### src/rtl/pll_seq_pkg.sv
// pll_seq_pkg: state encoding and width helpers shared by the PLL
// bring-up sequencer and its lock-window checker.
package pll_seq_pkg;

  // Sequencer states; the encoding is exported on state_o.
  typedef enum logic [2:0] {
    ST_HOLD   = 3'd0,
    ST_SETTLE = 3'd1,
    ST_CHECK  = 3'd2,
    ST_LOCKED = 3'd3,
    ST_FAULT  = 3'd4,
    ST_BRAKE  = 3'd5
  } pll_state_e;

  // Width of the fb_tick window count, which saturates at 2*WIN.
  function automatic int win_cnt_w(input int win);
    return $clog2(2 * win + 1);
  endfunction

  // Bits needed to hold the value maxval (at least one bit).
  function automatic int cnt_w(input int maxval);
    if (maxval <= 1) return 1;
    return $clog2(maxval + 1);
  endfunction

  // Ceiling of the saturating relock debug counter.
  localparam logic [7:0] RELOCK_MAX = 8'hFF;

endpackage

### src/rtl/pll_seq_win.sv
// pll_seq_win: back-to-back WIN-cycle windows counting fb_tick pulses.
// At the end of each window win_done pulses for one cycle together with
// win_pass, which is high when the count lies within WIN +/- TOL.
module pll_seq_win
  import pll_seq_pkg::*;
#(
  parameter int WIN = 64,
  parameter int TOL = 1
) (
  input  logic clk,
  input  logic srst,
  input  logic clear,
  input  logic enable,
  input  logic fb_tick,
  output logic win_done,
  output logic win_pass
);

  localparam int CW = win_cnt_w(WIN);
  localparam int PW = cnt_w(WIN - 1);
  localparam logic [CW-1:0] SAT = CW'(2 * WIN);
  localparam logic [CW-1:0] LO  = (WIN > TOL) ? CW'(WIN - TOL) : '0;
  localparam logic [CW-1:0] HI  = (TOL >= WIN) ? SAT : CW'(WIN + TOL);

  logic [PW-1:0] r_pos;
  logic [CW-1:0] r_cnt;
  logic          r_done;
  logic          r_pass;
  logic [CW-1:0] w_cnt_inc;
  logic          w_last;

  // The final cycle's tick is folded in so no pulse is lost at window end.
  assign w_cnt_inc = (fb_tick && (r_cnt != SAT)) ? r_cnt + CW'(1) : r_cnt;
  assign w_last    = (r_pos == PW'(WIN - 1));

  // Window position and tick count; the next window starts with no gap.
  always_ff @(posedge clk) begin
    if (srst || clear) begin
      r_pos  <= '0;
      r_cnt  <= '0;
      r_done <= 1'b0;
      r_pass <= 1'b0;
    end else if (enable) begin
      r_done <= w_last;
      r_pass <= w_last && (w_cnt_inc >= LO) && (w_cnt_inc <= HI);
      if (w_last) begin
        r_pos <= '0;
        r_cnt <= '0;
      end else begin
        r_pos <= r_pos + PW'(1);
        r_cnt <= w_cnt_inc;
      end
    end else begin
      r_done <= 1'b0;
      r_pass <= 1'b0;
    end
  end

  assign win_done = r_done;
  assign win_pass = r_pass;

endmodule

### src/rtl/pll_seq.sv
// pll_seq: PLL bring-up sequencer (reset hold, settle, lock qualification,
// run, brake) with run-time divider re-programming over valid/ready.
// Optional build macro PLL_SEQ_RELOCK_EN: lock loss retries through SETTLE
// and a saturating relock debug counter is kept; otherwise lock loss faults.
module pll_seq
  import pll_seq_pkg::*;
#(
  parameter int NW            = 8,
  parameter int N_DEFAULT     = 32,
  parameter int RESET_CYCLES  = 2,
  parameter int SETTLE_CYCLES = 256,
  parameter int WIN           = 64,
  parameter int TOL           = 1,
  parameter int MAX_TRIES     = 8,
  parameter int RUN_CYCLES    = 0
) (
  input  logic          refclk,
  input  logic          reset,
  input  logic          fb_tick,
  input  logic          brake_req,
  input  logic          n_valid,
  input  logic [NW-1:0] n_data,
  output logic          n_ready,
  output logic          pll_resetn,
  output logic          pll_brake,
  output logic [NW-1:0] pll_n,
  output logic          locked,
  output logic          fault,
  output logic [2:0]    state_o
);

  localparam int HW = cnt_w(RESET_CYCLES - 1);
  localparam int SW = cnt_w(SETTLE_CYCLES - 1);
  localparam int TW = cnt_w(MAX_TRIES);
  localparam int RW = cnt_w(RUN_CYCLES);

  pll_state_e    r_state;
  logic [HW-1:0] r_hold;
  logic [SW-1:0] r_settle;
  logic [TW-1:0] r_tries;
  logic [RW-1:0] r_run;
  logic          r_pll_resetn;
  logic          r_pll_brake;
  logic [NW-1:0] r_pll_n;
  logic          r_locked;
  logic          r_fault;

  logic w_win_done;
  logic w_win_pass;
  logic w_win_en;
  logic w_xfer_new;
  logic w_lock_loss;
  logic w_run_done;

  // Windows run only while qualifying or holding lock; elsewhere they are held clear.
  assign w_win_en = (r_state == ST_CHECK) || (r_state == ST_LOCKED);

  pll_seq_win #(
    .WIN (WIN),
    .TOL (TOL)
  ) u_win (
    .clk      (refclk),
    .srst     (reset),
    .clear    (!w_win_en),
    .enable   (w_win_en),
    .fb_tick  (fb_tick),
    .win_done (w_win_done),
    .win_pass (w_win_pass)
  );

  assign n_ready = ((r_state == ST_LOCKED) || (r_state == ST_FAULT)) && !brake_req;

  // A zero ratio is consumed by the handshake but otherwise has no effect.
  assign w_xfer_new = n_valid && n_ready && (n_data != '0);

  assign w_lock_loss = (r_state == ST_LOCKED) && !brake_req && !w_xfer_new &&
                       w_win_done && !w_win_pass;

  assign w_run_done = (RUN_CYCLES != 0) && (r_run == RW'(RUN_CYCLES - 1));

  // Sequencer FSM; brake_req outranks handshakes and window results.
  always_ff @(posedge refclk) begin
    if (reset) begin
      r_state      <= ST_HOLD;
      r_hold       <= '0;
      r_settle     <= '0;
      r_tries      <= '0;
      r_run        <= '0;
      r_pll_resetn <= 1'b0;
      r_pll_brake  <= 1'b0;
      r_pll_n      <= NW'(N_DEFAULT);
      r_locked     <= 1'b0;
      r_fault      <= 1'b0;
    end else begin
      case (r_state)
        ST_HOLD: begin
          if (r_hold == HW'(RESET_CYCLES - 1)) begin
            r_state      <= ST_SETTLE;
            r_pll_resetn <= 1'b1;
            r_hold       <= '0;
            r_settle     <= '0;
          end else begin
            r_hold <= r_hold + HW'(1);
          end
        end

        ST_SETTLE: begin
          if (brake_req) begin
            r_state     <= ST_BRAKE;
            r_pll_brake <= 1'b1;
            r_locked    <= 1'b0;
          end else if (r_settle == SW'(SETTLE_CYCLES - 1)) begin
            r_state  <= ST_CHECK;
            r_settle <= '0;
            r_tries  <= '0;
          end else begin
            r_settle <= r_settle + SW'(1);
          end
        end

        ST_CHECK: begin
          if (brake_req) begin
            r_state     <= ST_BRAKE;
            r_pll_brake <= 1'b1;
            r_locked    <= 1'b0;
          end else if (w_win_done) begin
            if (w_win_pass) begin
              r_state  <= ST_LOCKED;
              r_locked <= 1'b1;
              r_run    <= '0;
            end else begin
              r_tries <= r_tries + TW'(1);
              if (r_tries == TW'(MAX_TRIES - 1)) begin
                r_state <= ST_FAULT;
                r_fault <= 1'b1;
              end
            end
          end
        end

        ST_LOCKED: begin
          if (brake_req) begin
            r_state     <= ST_BRAKE;
            r_pll_brake <= 1'b1;
            r_locked    <= 1'b0;
          end else if (w_xfer_new) begin
            r_state      <= ST_HOLD;
            r_pll_n      <= n_data;
            r_pll_resetn <= 1'b0;
            r_hold       <= '0;
            r_tries      <= '0;
            r_locked     <= 1'b0;
            r_fault      <= 1'b0;
          end else if (w_lock_loss) begin
            r_locked <= 1'b0;
`ifdef PLL_SEQ_RELOCK_EN
            r_state  <= ST_SETTLE;
            r_settle <= '0;
            r_tries  <= '0;
`else
            r_state  <= ST_FAULT;
            r_fault  <= 1'b1;
`endif
          end else if (w_run_done) begin
            r_state     <= ST_BRAKE;
            r_pll_brake <= 1'b1;
            r_locked    <= 1'b0;
          end else if (RUN_CYCLES != 0) begin
            r_run <= r_run + RW'(1);
          end
        end

        ST_FAULT: begin
          if (brake_req) begin
            r_state     <= ST_BRAKE;
            r_pll_brake <= 1'b1;
            r_locked    <= 1'b0;
          end else if (w_xfer_new) begin
            r_state      <= ST_HOLD;
            r_pll_n      <= n_data;
            r_pll_resetn <= 1'b0;
            r_hold       <= '0;
            r_tries      <= '0;
            r_locked     <= 1'b0;
            r_fault      <= 1'b0;
          end
        end

        ST_BRAKE: begin
          // Terminal: PLL stays braked with resetn and N frozen until reset.
          r_pll_brake <= 1'b1;
          r_locked    <= 1'b0;
        end

        default: begin
          r_state <= ST_HOLD;
        end
      endcase
    end
  end

`ifdef PLL_SEQ_RELOCK_EN
  logic [7:0] r_relock_cnt;

  // Debug tally of lock losses that triggered a relock attempt.
  always_ff @(posedge refclk) begin
    if (reset) begin
      r_relock_cnt <= '0;
    end else if (w_lock_loss && (r_relock_cnt != RELOCK_MAX)) begin
      r_relock_cnt <= r_relock_cnt + 8'd1;
    end
  end
`endif

  assign pll_resetn = r_pll_resetn;
  assign pll_brake  = r_pll_brake;
  assign pll_n      = r_pll_n;
  assign locked     = r_locked;
  assign fault      = r_fault;
  assign state_o    = r_state;

endmodule

### config.mk
export PLATFORM = ihp-sg13g2
export DESIGN_NAME = pll_seq
export DESIGN_NICKNAME = d
export VERILOG_FILES = /design/src/rtl/pll_seq_pkg.sv /design/src/rtl/pll_seq_win.sv /design/src/rtl/pll_seq.sv
export SDC_FILE = /design/constraint.sdc
export NUM_CORES = 1
export LEC_CHECK = 0
export ABC_AREA = 1
export BUFFER_PORTS_ARGS = -buffer_cell sg13g2_buf_2
export CORE_UTILIZATION = 40
export DETAILED_ROUTE_END_ITERATION = 7
export SYNTH_ARGS = -nofsm -noshare
export SYNTH_HDL_FRONTEND = slang
export SYNTH_SLANG_ARGS = --single-unit
export TNS_END_PERCENT = 20
### constraint.sdc
create_clock -name refclk -period 1.17 [get_ports refclk]
set_input_delay 0.117 -clock refclk [delete_from_list [all_inputs] [get_ports refclk]]
set_output_delay 0.117 -clock refclk [all_outputs]
set_load 0.03 [all_outputs]
# ---- Word level (Yosys, flattened, before mapping)
# Cells that the tools add are included.
dict set report word_totals {
  reg_bits 44
  input_bits 13
  out_inout_bits 16
  word_cells 144
}
dict set report classes {
  add_sub_neg 5
  magnitude_cmp 2
  n_eq_ne 30
  muxes 53
  n_bitwise 3
  reduce_logical 38
}
# op count
set op_table {}
lappend op_table {{$mux W8} 5}
lappend op_table {{$mux W3} 12}
lappend op_table {{$mux W4} 7}
lappend op_table {{$mux W1} 20}
lappend op_table {{$ne A2 B2 Y1 const B} 10}
lappend op_table {{$pmux W3 S6} 1}
lappend op_table {{$add A8 B1 Y8 const B} 2}
lappend op_table {{$pmux W8 S2} 1}
lappend op_table {{$pmux W4 S3} 1}
lappend op_table {{$logic_and A1 B1 Y1} 10}
lappend op_table {{$ne A3 B3 Y1 const B} 3}
lappend op_table {{$reduce_and A3 Y1} 3}
lappend op_table {{$reduce_and A9 Y1} 1}
lappend op_table {{$reduce_bool A3 Y1} 3}
lappend op_table {{$eq A8 B8 Y1 const B} 1}
lappend op_table {{$ge A8 B6 Y1 const B} 1}
lappend op_table {{$le A8 B7 Y1 const B} 1}
lappend op_table {{$ne A2 B1 Y1 const B} 4}
lappend op_table {{$ne A8 B8 Y1 const B} 1}
lappend op_table {{$reduce_and A8 Y1} 1}
lappend op_table {{$reduce_bool A8 Y1} 1}
lappend op_table {{$reduce_and A7 Y1} 1}
lappend op_table {{$add A6 B1 Y6 const B} 1}
lappend op_table {{$eq A3 B2 Y1 const B} 2}
lappend op_table {{other kinds (25)} 38}

# ---- Longest topological paths before layout
dict set report depth {
  ltp_word 13
  depth_mapped 13
  mapped_depth_nobuf 13
}

# ---- By module
# Synthesis repeated with hierarchy kept, for this count alone.
dict set report hier_totals {
  cells_unflattened 341
  hier_area_um2 4637.5
}
# mod instances cells_each area_per_inst_um2 seq_area_each_um2
set by_module_without_submodules {}
lappend by_module_without_submodules {pll_seq 1 224 3013.7 1371.7}
lappend by_module_without_submodules {pll_seq_win 1 117 1623.8 783.8}

# ---- Least setup slack after synthesis
# OpenSTA, ideal clock, no wires.
dict set report synth_timing {
  kind {register to register}
  from {reg r_state[1] (netlist: state_o[1])}
  to {reg r_tries[0]}
  setup_ns 0.126
  arrival_time_ns 1.209
  t_required_ns 1.044
  slack_ns -0.165
  stages_incl_launch_ff 12
  n_path_buf 0
  synth_period_minus_slack_ns 1.335
  path_cell_list {dfrbpq_1 > inv_1 > nor2_2 > nand2_1 > nand2_2 > inv_1 > nor2_2 > nand2_2 > a21oi_2 > nor2b_2 > nand2_1 > a21oi_1}
}
dict set report synth_via {
  elab_chain_len 7
  word_cells_on_any_way 19
  cone_classes {11 x eq/ne; 1 x mux; 7 x reduce/logical}
}
# item line
set synth_lines {}
lappend synth_lines {{from (decl)} pll_seq.sv:37} ;# pll_state_e r_state;
lappend synth_lines {{from (signal assigned)} pll_seq.sv:84} ;# r_state <= ST_HOLD;
lappend synth_lines {{from (signal assigned)} pll_seq.sv:98} ;# r_state <= ST_SETTLE;
lappend synth_lines {{from (signal assigned)} pll_seq.sv:109} ;# r_state <= ST_BRAKE;
lappend synth_lines {{$eq A3 B2 Y1 or $eq A3 B3 Y1 (tied branches)} pll_seq.sv:71} ;# assign n_ready = ((r_state == ST_LOCKED) || (r_state == ST_FAULT)) && !brake_req;
lappend synth_lines {{$logic_or A1 B1 Y1 (*)} pll_seq.sv:71}
lappend synth_lines {{$logic_and A1 B1 Y1 (*)} pll_seq.sv:71}
lappend synth_lines {{named net n_ready} pll_seq.sv:23} ;# output logic n_ready,
lappend synth_lines {{$logic_and A1 B1 Y1 (*) (2 in series)} pll_seq.sv:74} ;# assign w_xfer_new = n_valid && n_ready && (n_data != '0);
lappend synth_lines {{$ne A2 B1 Y1 (no line) (*)} --}
lappend synth_lines {{$reduce_and A8 Y1 (no line) (*)} --}
lappend synth_lines {{to (signal assigned)} pll_seq.sv:132} ;# r_tries <= r_tries + TW'(1);
lappend synth_lines {{to (decl)} pll_seq.sv:40} ;# logic [TW-1:0] r_tries;
# Mark *: on every way through the listed nets, which the timed path passes. The rest lies on a longest branch.
# A chain may end at the register's enable or synchronous reset.

# ---- Worst setup path after layout
dict set report layout_timing {
  from {reg r_state[2] (netlist: state_o[2])}
  to {reg r_tries[2]}
}
dict set report layout_via {
  elab_chain_len 7
  word_cells_on_any_way 19
  cone_classes {11 x eq/ne; 1 x mux; 7 x reduce/logical}
}
# item line
set layout_lines {}
lappend layout_lines {{$eq A3 B2 Y1 or $eq A3 B3 Y1 (tied branches)} {pll_seq.sv:71, pll_seq.sv:95}}
lappend layout_lines {{$logic_or A1 B1 Y1} pll_seq.sv:71}
lappend layout_lines {{$logic_and A1 B1 Y1} pll_seq.sv:71}
lappend layout_lines {{$logic_and A1 B1 Y1 (2 in series)} pll_seq.sv:74}
lappend layout_lines {{$ne A2 B1 Y1 (no line)} --}
lappend layout_lines {{$reduce_and A8 Y1 (no line)} --}
# Parallel ways exist; a longest one is shown, timed or not.

==> impl_metrics.json <==
{
  "num_antenna_cells": 0,
  "area_growth_pct": 29.9,
  "critPathKind": "reg2reg",
  "hp-class": "in2reg",
  "power_density_nw_per_um2": 773,
  "setup_ws_ns": -0.0695,
  "regArea_um2": 2170,
  "setup-violations-final": 7,
  "io_pins": 29,
  "power_uw": 4360,
  "synth_area_um2": 4350,
  "final_common_cell": "buf_1",
  "syn_avg_cell_area_um2": 13.8,
  "crit_path_top_delay_cell": "dfrbpq_2",
  "cts_buffers": 9,
  "portBuffers": 28,
  "crit_fanout": 6,
  "clk_pin_slew_ns": 0.05,
  "fin_cells": 455,
  "status": "complete, but fails checks",
  "crit_required_ns": 1.30,
  "start_util": 0.411,
  "end_kind": "register",
  "ys_seq_area_frac": 0.496,
  "ant_nets": 0,
  "cp-start-kind": "register",
  "viasPerCell": 5.11,
  "routed_wl_um": 8000,
  "crit_path_cell_trace": "inv_1, nand3_1, buf_4, buf_1, nor2_1, inv_1, nand3_1, a21oi_2, nor2b_2, nand2_1, nand2_1, nor2_1",
  "nWellTaps": 0,
  "final_cell_mix": "buf_1 (53), inv_1 (50), tiehi (44)",
  "ys_ff_latch": 44,
  "slew_violations": 0,
  "globalplace.congestion": 0.436,
  "stdcell_area_um2": 5640,
  "clockRootBuffer": "buf_4",
  "firstDrtPassIters": 4,
  "slowest_delay_ns": 0.22,
  "ctsHtreeMaxLevel": 3,
  "grt_start_max_net_pins": 9,
  "ir_drop_uv": 9870,
  "hold_viol_final": 0,
  "setup_tns_ns": -0.270,
  "tightestPinTransition_ns": 0.221,
  "violations": "setup timing",
  "drcViolationCount": 0,
  "drv_fanout": 0,
  "drt_iter0_markers": 130,
  "cts.sinks": 44,
  "synth_cell_types": 23,
  "core_area_um2": 10600,
  "timing.final.crit_period_ns": 1.24,
  "route.metal3.wl_um": 2980,
  "synthCells": 315,
  "antenna_found_initial": 0,
  "hold_buffers": 0,
  "die_h_um": 139,
  "power_leakage_uw": 0.324,
  "cts_tree": "built",
  "die-area_um2": 19400,
  "grt_pass1_vias": 2170,
  "rows": 27,
  "ys_warn_count": 1,
  "wl_per_cell_um": 17.6,
  "grt_setup_unrepaired": "yes",
  "metal4_length_um": 448,
  "multiInputGateArea_um2": 1960,
  "fin_crit_sh": 1.06,
  "slew_headroom": 0.912,
  "nFillCells": 643,
  "wl_metal2_um": 4570,
  "dpl_cell_area_um2": 5160,
  "clock_path_buffers": 2,
  "timing.fmax_mhz": 807,
  "drive_gt1_frac": 0.229,
  "nets": 464,
  "num_vias": 2325,
  "hpwlAfterDp_um": 5770,
  "die_width_um": 139,
  "cp.arrival_ns": 1.37,
  "utilization": 0.533,
  "cap_violations": 0,
  "grt_use_total": 0.0559,
  "reg2reg_slack_ns": -0.07,
  "clk_latency_ns": 0.24,
  "grt_overflow": 0,
  "place_inst": 415,
  "grt_pass1_wl_um": 12300,
  "skew_ns": 0.00689
}
## logic make-up after synthesis
| kind of cell | after synthesis | synth area share |
|---|---|---|
| xor gates and xnor gates | 7 | 0.0234 |
| DFF | 44 | 0.496 |
| AOI/OAI and AO/OA | 55 | 0.117 |
| buffers and inverters | 59 | 0.0768 |
| other | 1 | 0.00167 |
| and+or+nand+nor | 149 | 0.285 |
## metal layers
layer,up-vias,global-route usage,part of all wire
Metal5,-,0,0.00025
Metal1,1264,-,-
Metal2,985,0.152,0.57
Metal3,74,0.0771,0.37
Metal4,2,0.00434,0.056
## worst paths after layout
path | startpoint | to | depth (start not counted)
max reg2reg | state_o[2] | r_tries[2] | 12
min reg2reg | u_win.r_pos[0] | u_win.r_pos[0] | 1
max | state_o[2] | r_tries[2] | 12
min | n_data[4] | pll_n[4] | 3
## synth_stat cells
cell type	number	area share
buf_1	5	0.0084
nand2_2	6	0.015
inv_2	2	0.0033
nand3_1	17	0.035
nand2_1	42	0.070
nor3_2	1	0.0038
and2_1	1	0.0021
nor4_1	1	0.0025
tiehi	1	0.0017
inv_1	52	0.065
o21ai_1	16	0.033
nor2b_1	4	0.0084
xnor2_1	6	0.020
nor2b_2	3	0.0088
nand4_1	1	0.0025
dfrbpq_1	44	0.50
nor2_2	7	0.018
nor2_1	46	0.077
a21oi_2	2	0.0067
nand2b_1	3	0.0063
a21oi_1	37	0.077
nor3_1	17	0.035
xor2_1	1	0.0033
## cell type report
class,instances,share of cell area
Sequential cell,44,0.384
Multi-Input combinational cell,211,0.347
Timing Repair Buffer,87,0.128
Tie cell,44,0.0566
Inverter,54,0.0546
Clock buffer,11,0.0257
Clock inverter,4,0.00386
## sequential cells by signal, indices dropped and copies added (netlist names), 3 cells and up
register / cells
pll_n: 8
r_tries: 4
r_settle: 8
u_win.r_pos: 6
u_win.r_cnt: 8
state_o: 3
## report_power, final
part           total (uW)  internal [uW]  switching (uW)
Clock                 665            312             352
Sequential           2310           2240            69.6
Combinational        1380            539             844
Total                4360           3100            1270
## worst max-delay path, delay by kind of cell, from the launching register on
family | cells | cell delay [ns]
simple gates | 7 | 0.53
buf+inv | 4 | 0.28
flops | 1 | 0.22
compound gates | 1 | 0.12
## metrics by stage
stage	hold slack, ns	setup slack [ns]
4_1_cts	0.0632	-0.00352
3_3_place_gp	0.259	-0.0148
5_1_grt	0.0542	-0.137
2_1_floorplan	0.229	-0.0477
3_5_place_dp	0.267	-0.0304
6_report	0.0698	-0.0695
## repair_timing
action | in CTS | in global routing
resized for setup | 7 | 30
setup endpoints to repair | 12 | 29
setup buffers | 0 | 25
pin swaps | 2 | 13
No activity file was read; power rests on OpenSTA's default activity.
